## src/rtl/mips_instr_encoder_pkg.sv

```systemverilog
// mips_isa_pkg: opcode constants, command kinds, field positions, error codes and
// encoder FSM states shared by the instruction encoder and the control decoder.
package mips_isa_pkg;

  localparam logic [5:0] OP_R_TYPE = 6'h00;
  localparam logic [5:0] OP_ADDI   = 6'h08;
  localparam logic [5:0] OP_ORI    = 6'h0d;
  localparam logic [5:0] OP_ANDI   = 6'h0c;
  localparam logic [5:0] OP_LUI    = 6'h0f;
  localparam logic [5:0] OP_LW     = 6'h23;
  localparam logic [5:0] OP_SW     = 6'h2b;
  localparam logic [5:0] OP_BEQ    = 6'h04;
  localparam logic [5:0] OP_BNE    = 6'h05;
  localparam logic [5:0] OP_J      = 6'h02;
  localparam logic [5:0] OP_JAL    = 6'h03;

  localparam int OP_LSB    = 26;
  localparam int RS_LSB    = 21;
  localparam int RT_LSB    = 16;
  localparam int RD_LSB    = 11;
  localparam int SHAMT_LSB = 6;

  typedef enum logic [3:0] {
    KIND_R    = 4'd0,
    KIND_ADDI = 4'd1,
    KIND_ORI  = 4'd2,
    KIND_ANDI = 4'd3,
    KIND_LUI  = 4'd4,
    KIND_LW   = 4'd5,
    KIND_SW   = 4'd6,
    KIND_BEQ  = 4'd7,
    KIND_BNE  = 4'd8,
    KIND_J    = 4'd9,
    KIND_JAL  = 4'd10
  } cmd_kind_e;

  typedef enum logic [1:0] {
    ERR_NONE         = 2'd0,
    ERR_BAD_KIND     = 2'd1,
    ERR_BRANCH_RANGE = 2'd2,
    ERR_JUMP_REGION  = 2'd3
  } err_code_e;

  typedef enum logic [2:0] {
    ST_IDLE  = 3'd0,
    ST_RUN   = 3'd1,
    ST_DRAIN = 3'd2,
    ST_DONE  = 3'd3,
    ST_ERR   = 3'd4
  } enc_state_e;

  function automatic logic [31:0] r_word(input logic [4:0] rs, input logic [4:0] rt,
                                         input logic [4:0] rd, input logic [4:0] shamt,
                                         input logic [5:0] funct);
    return (32'(OP_R_TYPE) << OP_LSB) | (32'(rs) << RS_LSB) | (32'(rt) << RT_LSB) |
           (32'(rd) << RD_LSB) | (32'(shamt) << SHAMT_LSB) | 32'(funct);
  endfunction

  function automatic logic [31:0] i_word(input logic [5:0] op, input logic [4:0] rs,
                                         input logic [4:0] rt, input logic [15:0] imm);
    return (32'(op) << OP_LSB) | (32'(rs) << RS_LSB) | (32'(rt) << RT_LSB) | 32'(imm);
  endfunction

  function automatic logic [31:0] j_word(input logic [5:0] op, input logic [25:0] idx);
    return (32'(op) << OP_LSB) | 32'(idx);
  endfunction

endpackage

```

## src/rtl/mips_instr_encoder_fifo.sv

```systemverilog
// enc_fifo: synchronous FIFO of {addr, word} with head and head+1 peek ports,
// full/empty/two-or-more flags and a synchronous flush.
module enc_fifo #(
  parameter int WIDTH = 64,
  parameter int DEPTH = 4
) (
  input  logic             clk,
  input  logic             reset,
  input  logic             flush,
  input  logic             push,
  input  logic [WIDTH-1:0] wdata,
  input  logic             pop,
  output logic [WIDTH-1:0] head,
  output logic [WIDTH-1:0] next,
  output logic             empty,
  output logic             full,
  output logic             multi
);

  localparam int AW = $clog2(DEPTH);

  logic [WIDTH-1:0] mem_q [DEPTH];
  logic [AW:0]      wr_ptr_q, wr_ptr_d, rd_ptr_q, rd_ptr_d;
  logic [AW:0]      count_s;
  logic [AW-1:0]    rd_next_idx_s;
  logic             do_push_s, do_pop_s;

  assign count_s       = wr_ptr_q - rd_ptr_q;
  assign empty         = (count_s == {(AW+1){1'b0}});
  assign full          = (count_s == (AW+1)'(DEPTH));
  assign multi         = (count_s >= (AW+1)'(2));
  assign rd_next_idx_s = rd_ptr_q[AW-1:0] + {{(AW-1){1'b0}}, 1'b1};
  assign head          = mem_q[rd_ptr_q[AW-1:0]];
  assign next          = mem_q[rd_next_idx_s];
  // A push into a full FIFO is only legal when the head leaves on the same edge.
  assign do_push_s     = push && (!full || pop);
  assign do_pop_s      = pop && !empty;

  always_comb begin
    wr_ptr_d = wr_ptr_q;
    rd_ptr_d = rd_ptr_q;
    if (flush) begin
      wr_ptr_d = {(AW+1){1'b0}};
      rd_ptr_d = {(AW+1){1'b0}};
    end else begin
      if (do_push_s) begin
        wr_ptr_d = wr_ptr_q + {{AW{1'b0}}, 1'b1};
      end else begin
        wr_ptr_d = wr_ptr_q;
      end
      if (do_pop_s) begin
        rd_ptr_d = rd_ptr_q + {{AW{1'b0}}, 1'b1};
      end else begin
        rd_ptr_d = rd_ptr_q;
      end
    end
  end

  always_ff @(posedge clk) begin
    if (reset) begin
      wr_ptr_q <= {(AW+1){1'b0}};
      rd_ptr_q <= {(AW+1){1'b0}};
    end else begin
      wr_ptr_q <= wr_ptr_d;
      rd_ptr_q <= rd_ptr_d;
    end
  end

  always_ff @(posedge clk) begin
    if (do_push_s && !flush) begin
      mem_q[wr_ptr_q[AW-1:0]] <= wdata;
    end
  end

endmodule

```

## src/rtl/mips_instr_encoder.sv

```systemverilog
// mips_instr_encoder: turns instruction commands into MIPS words and streams them to
// instruction memory. Define ENC_RANGE_CHECK_EN to enable branch-range/jump-region checks.
module mips_instr_encoder
  import mips_isa_pkg::*;
#(
  parameter logic [31:0] BASE_ADDR  = 32'h0040_0000,
  parameter int          ADDR_W     = 32,
  parameter int          FIFO_DEPTH = 4
) (
  input  logic              clk,
  input  logic              reset,
  input  logic              start,
  input  logic              cmd_valid,
  output logic              cmd_ready,
  input  logic              cmd_last,
  input  logic [3:0]        cmd_kind,
  input  logic [4:0]        cmd_rs,
  input  logic [4:0]        cmd_rt,
  input  logic [4:0]        cmd_rd,
  input  logic [4:0]        cmd_shamt,
  input  logic [5:0]        cmd_funct,
  input  logic [15:0]       cmd_imm,
  input  logic [31:0]       cmd_target,
  output logic              mem_we,
  input  logic              mem_ready,
  output logic [ADDR_W-1:0] mem_addr,
  output logic [31:0]       mem_wdata,
  output logic [15:0]       word_count,
  output logic              done,
  output logic              err,
  output logic [1:0]        err_code
);

  localparam int ENTRY_W = ADDR_W + 32;

  enc_state_e        state_q, state_d;
  logic [31:0]       pc_q, pc_d;
  logic              mem_we_q, mem_we_d;
  logic [ADDR_W-1:0] mem_addr_q, mem_addr_d;
  logic [31:0]       mem_wdata_q, mem_wdata_d;
  logic [15:0]       word_count_q, word_count_d;
  logic              done_q, done_d, err_q, err_d;
  logic [1:0]        err_code_q, err_code_d;

  logic [31:0]       pc_plus4_s, br_off_s, enc_word_s;
  logic              kind_bad_s, is_branch_s, is_jump_s, br_fail_s, j_fail_s, cmd_err_s;
  logic              cmd_ready_s, accept_s, push_s, wr_done_s;
  logic [ENTRY_W-1:0] fifo_head_s, fifo_next_s;
  logic              fifo_empty_s, fifo_full_s, fifo_multi_s;

  assign pc_plus4_s = pc_q + 32'd4;
  assign br_off_s   = cmd_target - pc_plus4_s;

  always_comb begin
    enc_word_s  = 32'd0;
    kind_bad_s  = 1'b0;
    is_branch_s = 1'b0;
    is_jump_s   = 1'b0;
    case (cmd_kind)
      KIND_R:    enc_word_s = r_word(cmd_rs, cmd_rt, cmd_rd, cmd_shamt, cmd_funct);
      KIND_ADDI: enc_word_s = i_word(OP_ADDI, cmd_rs, cmd_rt, cmd_imm);
      KIND_ORI:  enc_word_s = i_word(OP_ORI, cmd_rs, cmd_rt, cmd_imm);
      KIND_ANDI: enc_word_s = i_word(OP_ANDI, cmd_rs, cmd_rt, cmd_imm);
      KIND_LUI:  enc_word_s = i_word(OP_LUI, 5'd0, cmd_rt, cmd_imm);
      KIND_LW:   enc_word_s = i_word(OP_LW, cmd_rs, cmd_rt, cmd_imm);
      KIND_SW:   enc_word_s = i_word(OP_SW, cmd_rs, cmd_rt, cmd_imm);
      KIND_BEQ: begin
        enc_word_s  = i_word(OP_BEQ, cmd_rs, cmd_rt, br_off_s[17:2]);
        is_branch_s = 1'b1;
      end
      KIND_BNE: begin
        enc_word_s  = i_word(OP_BNE, cmd_rs, cmd_rt, br_off_s[17:2]);
        is_branch_s = 1'b1;
      end
      KIND_J: begin
        enc_word_s = j_word(OP_J, cmd_target[27:2]);
        is_jump_s  = 1'b1;
      end
      KIND_JAL: begin
        enc_word_s = j_word(OP_JAL, cmd_target[27:2]);
        is_jump_s  = 1'b1;
      end
      default:   kind_bad_s = 1'b1;
    endcase
  end

`ifdef ENC_RANGE_CHECK_EN
  // Word offset must sign-fit in 16 bits: bits 31..17 of the byte offset all equal.
  assign br_fail_s = is_branch_s &&
                     ((br_off_s[31:17] != {15{br_off_s[31]}}) || (cmd_target[1:0] != 2'b00));
  assign j_fail_s  = is_jump_s &&
                     ((cmd_target[31:28] != pc_plus4_s[31:28]) || (cmd_target[1:0] != 2'b00));
  logic unused_range_s;
  assign unused_range_s = ^br_off_s[1:0];
`else
  assign br_fail_s = 1'b0;
  assign j_fail_s  = 1'b0;
  logic unused_range_s;
  assign unused_range_s = ^{br_off_s[31:18], br_off_s[1:0], cmd_target[31:28], cmd_target[1:0],
                            pc_plus4_s[31:28], is_branch_s, is_jump_s};
`endif

  assign cmd_err_s   = kind_bad_s || br_fail_s || j_fail_s;
  assign cmd_ready_s = (state_q == ST_RUN) && !fifo_full_s && !start;
  assign accept_s    = cmd_valid && cmd_ready_s;
  assign push_s      = accept_s && !cmd_err_s;
  assign wr_done_s   = mem_we_q && mem_ready;

  // The FIFO head stays resident while it sits in the output register; it pops on completion.
  enc_fifo #(
    .WIDTH (ENTRY_W),
    .DEPTH (FIFO_DEPTH)
  ) u_fifo (
    .clk   (clk),
    .reset (reset),
    .flush (start),
    .push  (push_s),
    .wdata ({ADDR_W'(pc_q), enc_word_s}),
    .pop   (wr_done_s && !start),
    .head  (fifo_head_s),
    .next  (fifo_next_s),
    .empty (fifo_empty_s),
    .full  (fifo_full_s),
    .multi (fifo_multi_s)
  );

  always_comb begin
    state_d      = state_q;
    pc_d         = pc_q;
    mem_we_d     = mem_we_q;
    mem_addr_d   = mem_addr_q;
    mem_wdata_d  = mem_wdata_q;
    word_count_d = word_count_q;
    done_d       = done_q;
    err_d        = err_q;
    err_code_d   = err_code_q;
    if (start) begin
      state_d      = ST_RUN;
      pc_d         = BASE_ADDR;
      mem_we_d     = 1'b0;
      word_count_d = 16'd0;
      done_d       = 1'b0;
      err_d        = 1'b0;
      err_code_d   = ERR_NONE;
    end else begin
      if (push_s) begin
        pc_d = pc_plus4_s;
      end else begin
        pc_d = pc_q;
      end
      if (wr_done_s) begin
        word_count_d = (word_count_q == 16'hFFFF) ? word_count_q : word_count_q + 16'd1;
        mem_we_d     = fifo_multi_s;
        mem_addr_d   = fifo_multi_s ? fifo_next_s[ENTRY_W-1:32] : mem_addr_q;
        mem_wdata_d  = fifo_multi_s ? fifo_next_s[31:0] : mem_wdata_q;
      end else if (!mem_we_q && !fifo_empty_s) begin
        mem_we_d    = 1'b1;
        mem_addr_d  = fifo_head_s[ENTRY_W-1:32];
        mem_wdata_d = fifo_head_s[31:0];
      end else begin
        mem_we_d = mem_we_q;
      end
      case (state_q)
        ST_IDLE:  state_d = ST_IDLE;
        ST_RUN: begin
          if (accept_s && cmd_err_s) begin
            state_d    = ST_ERR;
            err_d      = 1'b1;
            err_code_d = kind_bad_s ? ERR_BAD_KIND : (br_fail_s ? ERR_BRANCH_RANGE : ERR_JUMP_REGION);
          end else if (accept_s && cmd_last) begin
            state_d = ST_DRAIN;
          end else begin
            state_d = ST_RUN;
          end
        end
        ST_DRAIN: state_d = (fifo_empty_s && !mem_we_q) ? ST_DONE : ST_DRAIN;
        ST_DONE:  state_d = ST_DONE;
        ST_ERR:   state_d = ST_ERR;
        default:  state_d = ST_IDLE;
      endcase
      done_d = (state_d == ST_DONE);
    end
  end

  always_ff @(posedge clk) begin
    if (reset) begin
      state_q      <= ST_IDLE;
      pc_q         <= BASE_ADDR;
      mem_we_q     <= 1'b0;
      mem_addr_q   <= {ADDR_W{1'b0}};
      mem_wdata_q  <= 32'd0;
      word_count_q <= 16'd0;
      done_q       <= 1'b0;
      err_q        <= 1'b0;
      err_code_q   <= ERR_NONE;
    end else begin
      state_q      <= state_d;
      pc_q         <= pc_d;
      mem_we_q     <= mem_we_d;
      mem_addr_q   <= mem_addr_d;
      mem_wdata_q  <= mem_wdata_d;
      word_count_q <= word_count_d;
      done_q       <= done_d;
      err_q        <= err_d;
      err_code_q   <= err_code_d;
    end
  end

  assign cmd_ready  = cmd_ready_s;
  assign mem_we     = mem_we_q;
  assign mem_addr   = mem_addr_q;
  assign mem_wdata  = mem_wdata_q;
  assign word_count = word_count_q;
  assign done       = done_q;
  assign err        = err_q;
  assign err_code   = err_code_q;

endmodule

```

## config.mk

```make
export PLATFORM = asap7
export DESIGN_NAME = mips_instr_encoder
export DESIGN_NICKNAME = d
export VERILOG_FILES = /design/src/rtl/mips_instr_encoder_pkg.sv /design/src/rtl/mips_instr_encoder_fifo.sv /design/src/rtl/mips_instr_encoder.sv
export SDC_FILE = /design/constraint.sdc
export NUM_CORES = 1
export LEC_CHECK = 0
export ABC_AREA = 1
export BUFFER_PORTS_ARGS = -buffer_cell BUFx2_ASAP7_75t_R
export CELL_PAD_IN_SITES_DETAIL_PLACEMENT = 1
export CELL_PAD_IN_SITES_GLOBAL_PLACEMENT = 1
export CORE_MARGIN = 2
export CORE_UTILIZATION = 35
export CORNER = TC
export DETAILED_ROUTE_END_ITERATION = 8
export PLACE_DENSITY = 0.74
export SYNTH_ARGS = -nofsm -noshare
export SYNTH_HDL_FRONTEND = slang
export SYNTH_HIERARCHICAL = 1
export SYNTH_MINIMUM_KEEP_SIZE = 0
export SYNTH_SLANG_ARGS = --single-unit
```

## constraint.sdc

```tcl
# times in ps, capacitances in fF
create_clock -name clk -period 562 [get_ports clk]
set_clock_uncertainty 5 [all_clocks]
set_input_delay 56.2 -clock clk [delete_from_list [all_inputs] [get_ports clk]]
set_output_delay 56.2 -clock clk [all_outputs]
set_load 2 [all_outputs]
```

==> impl_results.md, run 1 <==
* Crit Path Class: reg -> reg
* M3 WL at roughly 5100 µm
* Hold Path Class: in -> reg
* # DRC at 0
* Pin count of the biggest net entering global routing at 128
* Count of different cell masters after synthesis at 45
* Global placement routability congestion at 0.550
* Share of layout cells above drive strength 1 at 0.235
* Mapped Cells at 3208
* Cells along the critical path: INVx2 -> NOR2x1 -> INVx1 -> FAx1 -> INVx1 -> OAI21x1 -> NAND3x1 -> INVx1 -> INVx1 -> AND4x1 -> NAND2x1 -> INVx1 -> OAI21x1 -> NOR2x2 -> BUFx24 -> NAND3x1 -> NAND2x1
* Avg Cell Area, Syn at between 0.1 and 0.15 µm²
* Sequential area share after synthesis at 0.271
* Clock power frac at 0.388
* Sequential share of power at 0.472
* Failing checks: slew limit, setup timing
* Crit path required time at 646 ps
* Max incr delay on CP at 78 ps
* Commonest non-fill, non-tap cell in the layout: NAND2x1
* Total Neg Setup Slack at -1029 ps
* LEAKAGE at 0.387 µW
* Total chip power at 1820 µW
* Data arrival time of the worst path at 714 ps
* Maxcap violations at 0
* Antenna-violating nets left at 0
* Final Hold Vio Count at 0
* Maximum fanout along the worst path at 62
* Max Slew Vio Count at between 40 and 50
* CP Capture Type: flop
* CTS H-tree lvls at 1
* PortBufs at 163
* Worst slew margin relative to its limit at -0.519
* Clk root buf: BUFx8
* Synth Flop Type: DFFHQNx1
* Drt wl/cell at around 3 µm
* Io pins at 170
* Status: finished, violations left
* Vias at between 20000 and 30000
* RSZ-0062 raised after global routing: no
* Final net count at approximately 3300
* Number of global-route vias before repair at 26000
* Gate power share at 0.140
* Antenna cells at 0
* Final WS setup at -68.5 ps
* DR pass1 iterations at 4
* Die width at 38.2 µm
* CTS tree: built
* Ys Warns at 33
* Crit path max-delay family: simple AND/OR/NAND/NOR gates
* Grt total ovfl at 0
* Peak Freq at 1590 MHz
* CP max stage cell: NAND3x1
* Detail Placement HPWL at a little under 7000 µm
* Peak VDD IR at 0.00301 V
* Total GRT Usage at 0.0846
* Worst Tran Pin Value at 486 ps
* M4 wire length at 917 µm
* Number of cell rows at 126
* Core Region at 0.00116 mm²
* Die H at 38.2 µm
* M2 wire length at 4300 µm
* CTS clk-pin slew, worst paths at 19 ps
* TritonCTS Buffers at 25
* Commonest cells after routing, fill and taps aside: NAND2x1 (520), INVx1 (442), DFFHQNx1 (379)
* Most used cell, CP: INVx1
* Post-DR vias/cell at roughly 8
* CTS Buffer Depth at 3
* Startpoint types: flop
* Total die area at 0.00146 mm²
* Fin crit share at 1.12
* Min Tclk post-route at 631 ps
* Layout area overhead at 3.18%
* 1st-iter DRT viols at between 600 and 700
* Cell area after layout at between 400 and 500 µm²
* Area after DPL at 411 µm²
* Register bit total from synthesis at 381
* CP bufs+invs at 7
* Syn Std Cell Area at just over 400 µm²
* Synth async-reset ratio at 0
* Initial core utilization at 0.353
* Internal power at 1320 µW
* # setup viols final at 23
* Power Density at around 4300 mW/mm²
* Switch share at 0.279
* Worst-Skew Late Latency at just over 100 ps
* Clk sink count at 381
* Sw power at 509 µW
* Routed WL at 10600 µm
* First-pass GRT wire length at 15600 µm
[cells by family after synthesis]
logic type,count (synthesis),synth area share
adders and majority gates,5,0.00195
AOI/OAI and AO/OA,972,0.260
DFF,381,0.271
buffers and inverters,781,0.126
xor gates and xnor gates,40,0.0157
and+or+nand+nor,1028,0.326
other,1,0.000107
[cells in the mapped netlist (2+ instances only)]
cell | number | area, µm²
NAND2x1 | 520 | 45.5
AND4x1 | 5 | 0.510
AO22x1 | 2 | 0.262
AND5x1 | 2 | 0.233
INVx1 | 453 | 19.8
XNOR2x2 | 5 | 0.802
AO21x1 | 292 | 25.5
NAND3x1 | 101 | 16.2
NAND2x2 | 6 | 0.875
OA21x2 | 32 | 3.27
DFFHQNx1 | 381 | 111
AOI21x1 | 121 | 14.1
BUFx3 | 9 | 0.787
OAI21x1 | 293 | 34.2
FAx1 | 2 | 0.408
AO221x1 | 77 | 11.2
AOI221x1 | 2 | 0.408
AND2x2 | 28 | 2.45
XOR2x1 | 2 | 0.350
BUFx5 | 6 | 0.700
NAND3x2 | 168 | 49.0
INVx2 | 10 | 0.583
NOR3x1 | 8 | 1.28
OR3x1 | 8 | 0.700
NOR2x2 | 12 | 1.75
BUFx2 | 252 | 18.4
BUFx8 | 6 | 1.05
NOR2x1 | 71 | 6.21
XOR2x2 | 33 | 5.29
MAJx2 | 3 | 0.394
BUFx10 | 11 | 2.25
OA211x2 | 132 | 15.4
BUFx6f | 5 | 0.729
AND3x1 | 95 | 8.31
AO32x1 | 19 | 2.22
BUFx12f | 27 | 7.09
[power by group through the flow]
stage               Sequential, µW  Clock, µW  Combinational (µW)
floorplan                      887          0                 221
global placement               889          0                 252
detailed placement             889          0                 254
CTS                            862        714                 255
global route                   860        740                 266
finish                         861        708                 255
[layer usage]
metal  GRT usage  part of all wire
M2         0.199              0.41
M3         0.175              0.48
M4        0.0233             0.087
M5        0.0121             0.022
M6             0                 0
M7             0                 0
[final cells by class]
cell class	instances	area, µm²
Clock inverter	10	1.63
Multi-Input combinational cell	2045	248
Sequential cell	381	111
Clock buffer	36	9.77
Fill cell	6741	739
Inverter	464	20.7
Timing Repair Buffer	261	23.1
Tap cell	316	9.21
Tie cell	3	0.131
[registers in the layout, summed over array words and instances (netlist names), named ones only]
| name | cells |
|---|---|
| mem_addr | 32 |
| mem_we | 1 |
| state_q | 3 |
| word_count | 16 |
| u_fifo/wr_ptr_q | 3 |
| u_fifo/rd_ptr_q | 3 |
| u_fifo/mem_q | 256 |
| pc_q | 30 |
| err_code | 2 |
| done | 1 |
| mem_wdata | 32 |
[metrics by stage]
stage / utilization / setup WS, ps / hold WS [ps] / std cells
detailed placement: 0.354 / 30.5 / 48.6 / 3460
floorplan: - / 4.50 / 46.4 / 3210
global route: 0.364 / 4.22 / 2.41 / 3516
CTS: 0.364 / 27.0 / 0.558 / 3513
global placement: 0.354 / 33.2 / 48.4 / 3460
finish: 0.364 / -68.5 / 8.24 / 3516
[what timing repair did]
item	in CTS	in global routing
hold endpoints to repair	11	0
setup endpoints to repair	0	124
gates resized for setup	0	9
hold buffers	7	0
setup buffers	0	3
[worst reg2reg max path, delay by kind of cell, from the launching register on]
family,cells,stage delay (ps)
DFF,1,59
and+or+nand+nor,7,347
buffers and inverters,7,130
adders and majority gates,1,38
AOI/OAI and AO/OA,2,38
[worst paths after layout]
path	depth (start not counted)	startpoint	to	slack [ps]
max	17	u_fifo/wr_ptr_q[0]	u_fifo/mem_q[0][11]	-69
min	4	reset	u_fifo/rd_ptr_q[2]	8
max reg2reg	17	u_fifo/wr_ptr_q[0]	u_fifo/mem_q[0][11]	-69
min reg2reg	1	word_count[14]	word_count[14]	49
No activity file was read; power rests on OpenSTA's default activity.
==> run 2: changes to the inputs <==
--- a/config.mk
+++ b/config.mk
@@ -10,10 +10,10 @@
 export CELL_PAD_IN_SITES_DETAIL_PLACEMENT = 1
 export CELL_PAD_IN_SITES_GLOBAL_PLACEMENT = 1
 export CORE_MARGIN = 2
-export CORE_UTILIZATION = 35
+export CORE_UTILIZATION = 45
 export CORNER = TC
 export DETAILED_ROUTE_END_ITERATION = 8
-export PLACE_DENSITY = 0.74
+export PLACE_DENSITY = 0.88
 export SYNTH_ARGS = -nofsm -noshare
 export SYNTH_HDL_FRONTEND = slang
 export SYNTH_HIERARCHICAL = 1
==> impl_results.md, run 2 (same netlist as run 1, synthesis figures left out) <==
* Placement Setup Slack at 34.0 ps (+3.52 ps)
* Hold Path Class: in -> reg
* First-pass GRT wire length at 14700 µm (-5.4%)
* Clk root buf: BUFx8
* # DRC at 0 (unchanged)
* Startpoint types: flop
* CP Capture Type: flop
* RSZ-0062 raised after global routing: no
* 1st-iter DRT viols at 717 (+16%)
* Drt wl/cell at 2.83 µm (-5.9%)
* Die width at 34.2 µm (-11%)
* Hold Startpoint: reset
* Sequential cell area at 111 µm² (unchanged)
* PortBufs at 163 (unchanged)
* Share of layout cells above drive strength 1 at 0.233 (-0.00240)
* Initial core utilization at 0.455 (+0.102)
* Grt total ovfl at 0 (unchanged)
* Commonest non-fill, non-tap cell in the layout: NAND2x1
* # setup viols final at 0 (-100%)
* Commonest cells after routing, fill and taps aside: NAND2x1 (520), INVx1 (442), DFFHQNx1 (379)
* Total Neg Setup Slack at 0 ps (+1029 ps)
* Final net count at 3258 (-0.28%)
* TritonCTS Buffers at 24 (-4.0%)
* LEAKAGE at 0.385 µW (-0.52%)
* Number of global-route vias before repair at 26100 (+0.19%)
* Cells after DPL at 3419 (-1.2%)
* Total die area at 0.00117 mm² (-20%)
* Worst Tran Pin Value at 264 ps (-222 ps)
* Core Region at 903 µm² (-22%)
* Status: finished, final reports clean
* Total GRT Usage at 0.0974 (+0.0128)
* Routed WL at 9830 µm (-7.2%)
* CTS clk-pin slew, worst paths at 18 ps (about the same)
* Fill cells at 5723 (-15%)
* Global placement routability congestion at 0.565 (+2.9%)
* Fin crit share at 0.973 (-0.149)
* Maximum fanout along the worst path at 41 (-34%)
* Layout area overhead at 2.65%
* Detail Placement HPWL at 6340 µm (-8.6%)
* Worst-Skew Late Latency at 100 ps (-4 ps)
* Max reg flops at 256 (unchanged)
* Maxcap violations at 0 (unchanged)
* Vias at 27600 (-0.39%)
* Io pins at 170 (unchanged)
* Crit Path Class: reg -> reg
* Non-Filler Instances at 3468 (-1.4%)
* CTS Buffer Depth at 3 (unchanged)
* Clk sink count at 381 (unchanged)
* Die H at 34.2 µm (-11%)
* Cell area after layout at 421 µm² (-0.52%)
* Final Hold Vio Count at 0 (unchanged)
* CTS H-tree lvls at 1 (unchanged)
* Min Tclk post-route at 547 ps (-83.8 ps)
* Final WS setup at 15.3 ps (+83.8 ps)
* Area after DPL at 410 µm² (-0.39%)
* Peak Freq at 1830 MHz (+15%)
* Max Slew Vio Count at 0 (-100%)
* Power Density at 4350 mW/mm² (+1.0%)
* Post-DR vias/cell at 7.95 (+0.99%)
* Crit path required time at 640 ps (-6 ps)
* DR pass1 iterations at 4 (unchanged)
* R2R Path Start: u_fifo/wr_ptr_q[0]
* Antenna-violating nets left at 0 (unchanged)
* Peak VDD IR at 0.00273 V (-9.2%)
* Antenna cells at 0 (unchanged)
* Number of cell rows at 111 (-12%)
* Worst slew margin relative to its limit at 0.176 (+0.694)
* Area occupied by multi-input gates at 248 µm² (unchanged)
* CTS tree: built
* CP startpoint: u_fifo/wr_ptr_q[0]
* Total chip power at 1830 µW (+0.48%)
* Pin count of the biggest net entering global routing at 129 (+0.78%)
* Data arrival time of the worst path at 625 ps (-90 ps)
[run 2: cell types whose count changed in the layout (fill, tap and decap cells not counted), moves of 2 or more]
cell	change
BUFx6f	-5
BUFx2	-4
CKINVDCx10	-2
INVx3	-2
BUFx10	+9
BUFx4f	-2
BUFx3	-2
[run 2: layout make-up]
| type | count | share of cell area |
|---|---|---|
| multi-input cells | 2045 | 0.588 |
| flip-flops and latches | 381 | 0.264 |
| repair buffers | 253 | 0.0524 |
| inverters | 464 | 0.0492 |
| clock buffers | 37 | 0.0248 |
| well taps | 278 | 0.0192 |
| clock inverters | 7 | 0.00211 |
| tie cells | 3 | 0.000311 |
[run 2: worst paths after layout]
kind	to	slack (ps)	cells past startpoint
min	flop	10	4
max	u_fifo/mem_q[1][55]	15	17
min reg2reg	word_count[14]	50	1
max reg2reg	u_fifo/mem_q[1][55]	15	17
[run 2: power by group]
part           internal (µW)  switching (µW)
Clock                    401             316
Combinational           96.0             159
Sequential               841            19.8
Total                   1340             495
[run 2: what timing repair did]
item / 4_1_cts / 5_1_grt
hold buffers: 5 / 0
setup endpoints to repair: 0 / 23
endpoints found under the hold margin: 9 / 0
setup buffers: 0 / 0
resized for setup: 0 / 3
[run 2: worst max-delay path, cell delays in order (launching register included)]
cell and delay, ps:
DFFHQNx1 55, INVx1 25, NOR2x1 16, INVx1 14, FAx1 31, INVx1 23, OAI21x1 18, NAND3x1 25
INVx1 11, INVx1 11, AND4x1 40, NAND2x1 15, INVx1 18, OAI21x1 29, NOR2x2 31, BUFx10 47
NAND3x1 23, NAND2x1 19
[run 2: metal layers]
metal,track usage,wire (µm)
M5,0.00988,126
M6,0,0
M2,0.223,3660
M4,0.0227,1000
M7,0,0
M3,0.213,5030
[run 2: stage by stage]
stage | hold slack (ps) | utilization
finish | 10.1 | 0.467
global placement | 48.2 | 0.454
floorplan | 46.4 | -
global route | 6.08 | 0.467
detailed placement | 50.2 | 0.454
CTS | 3.73 | 0.467
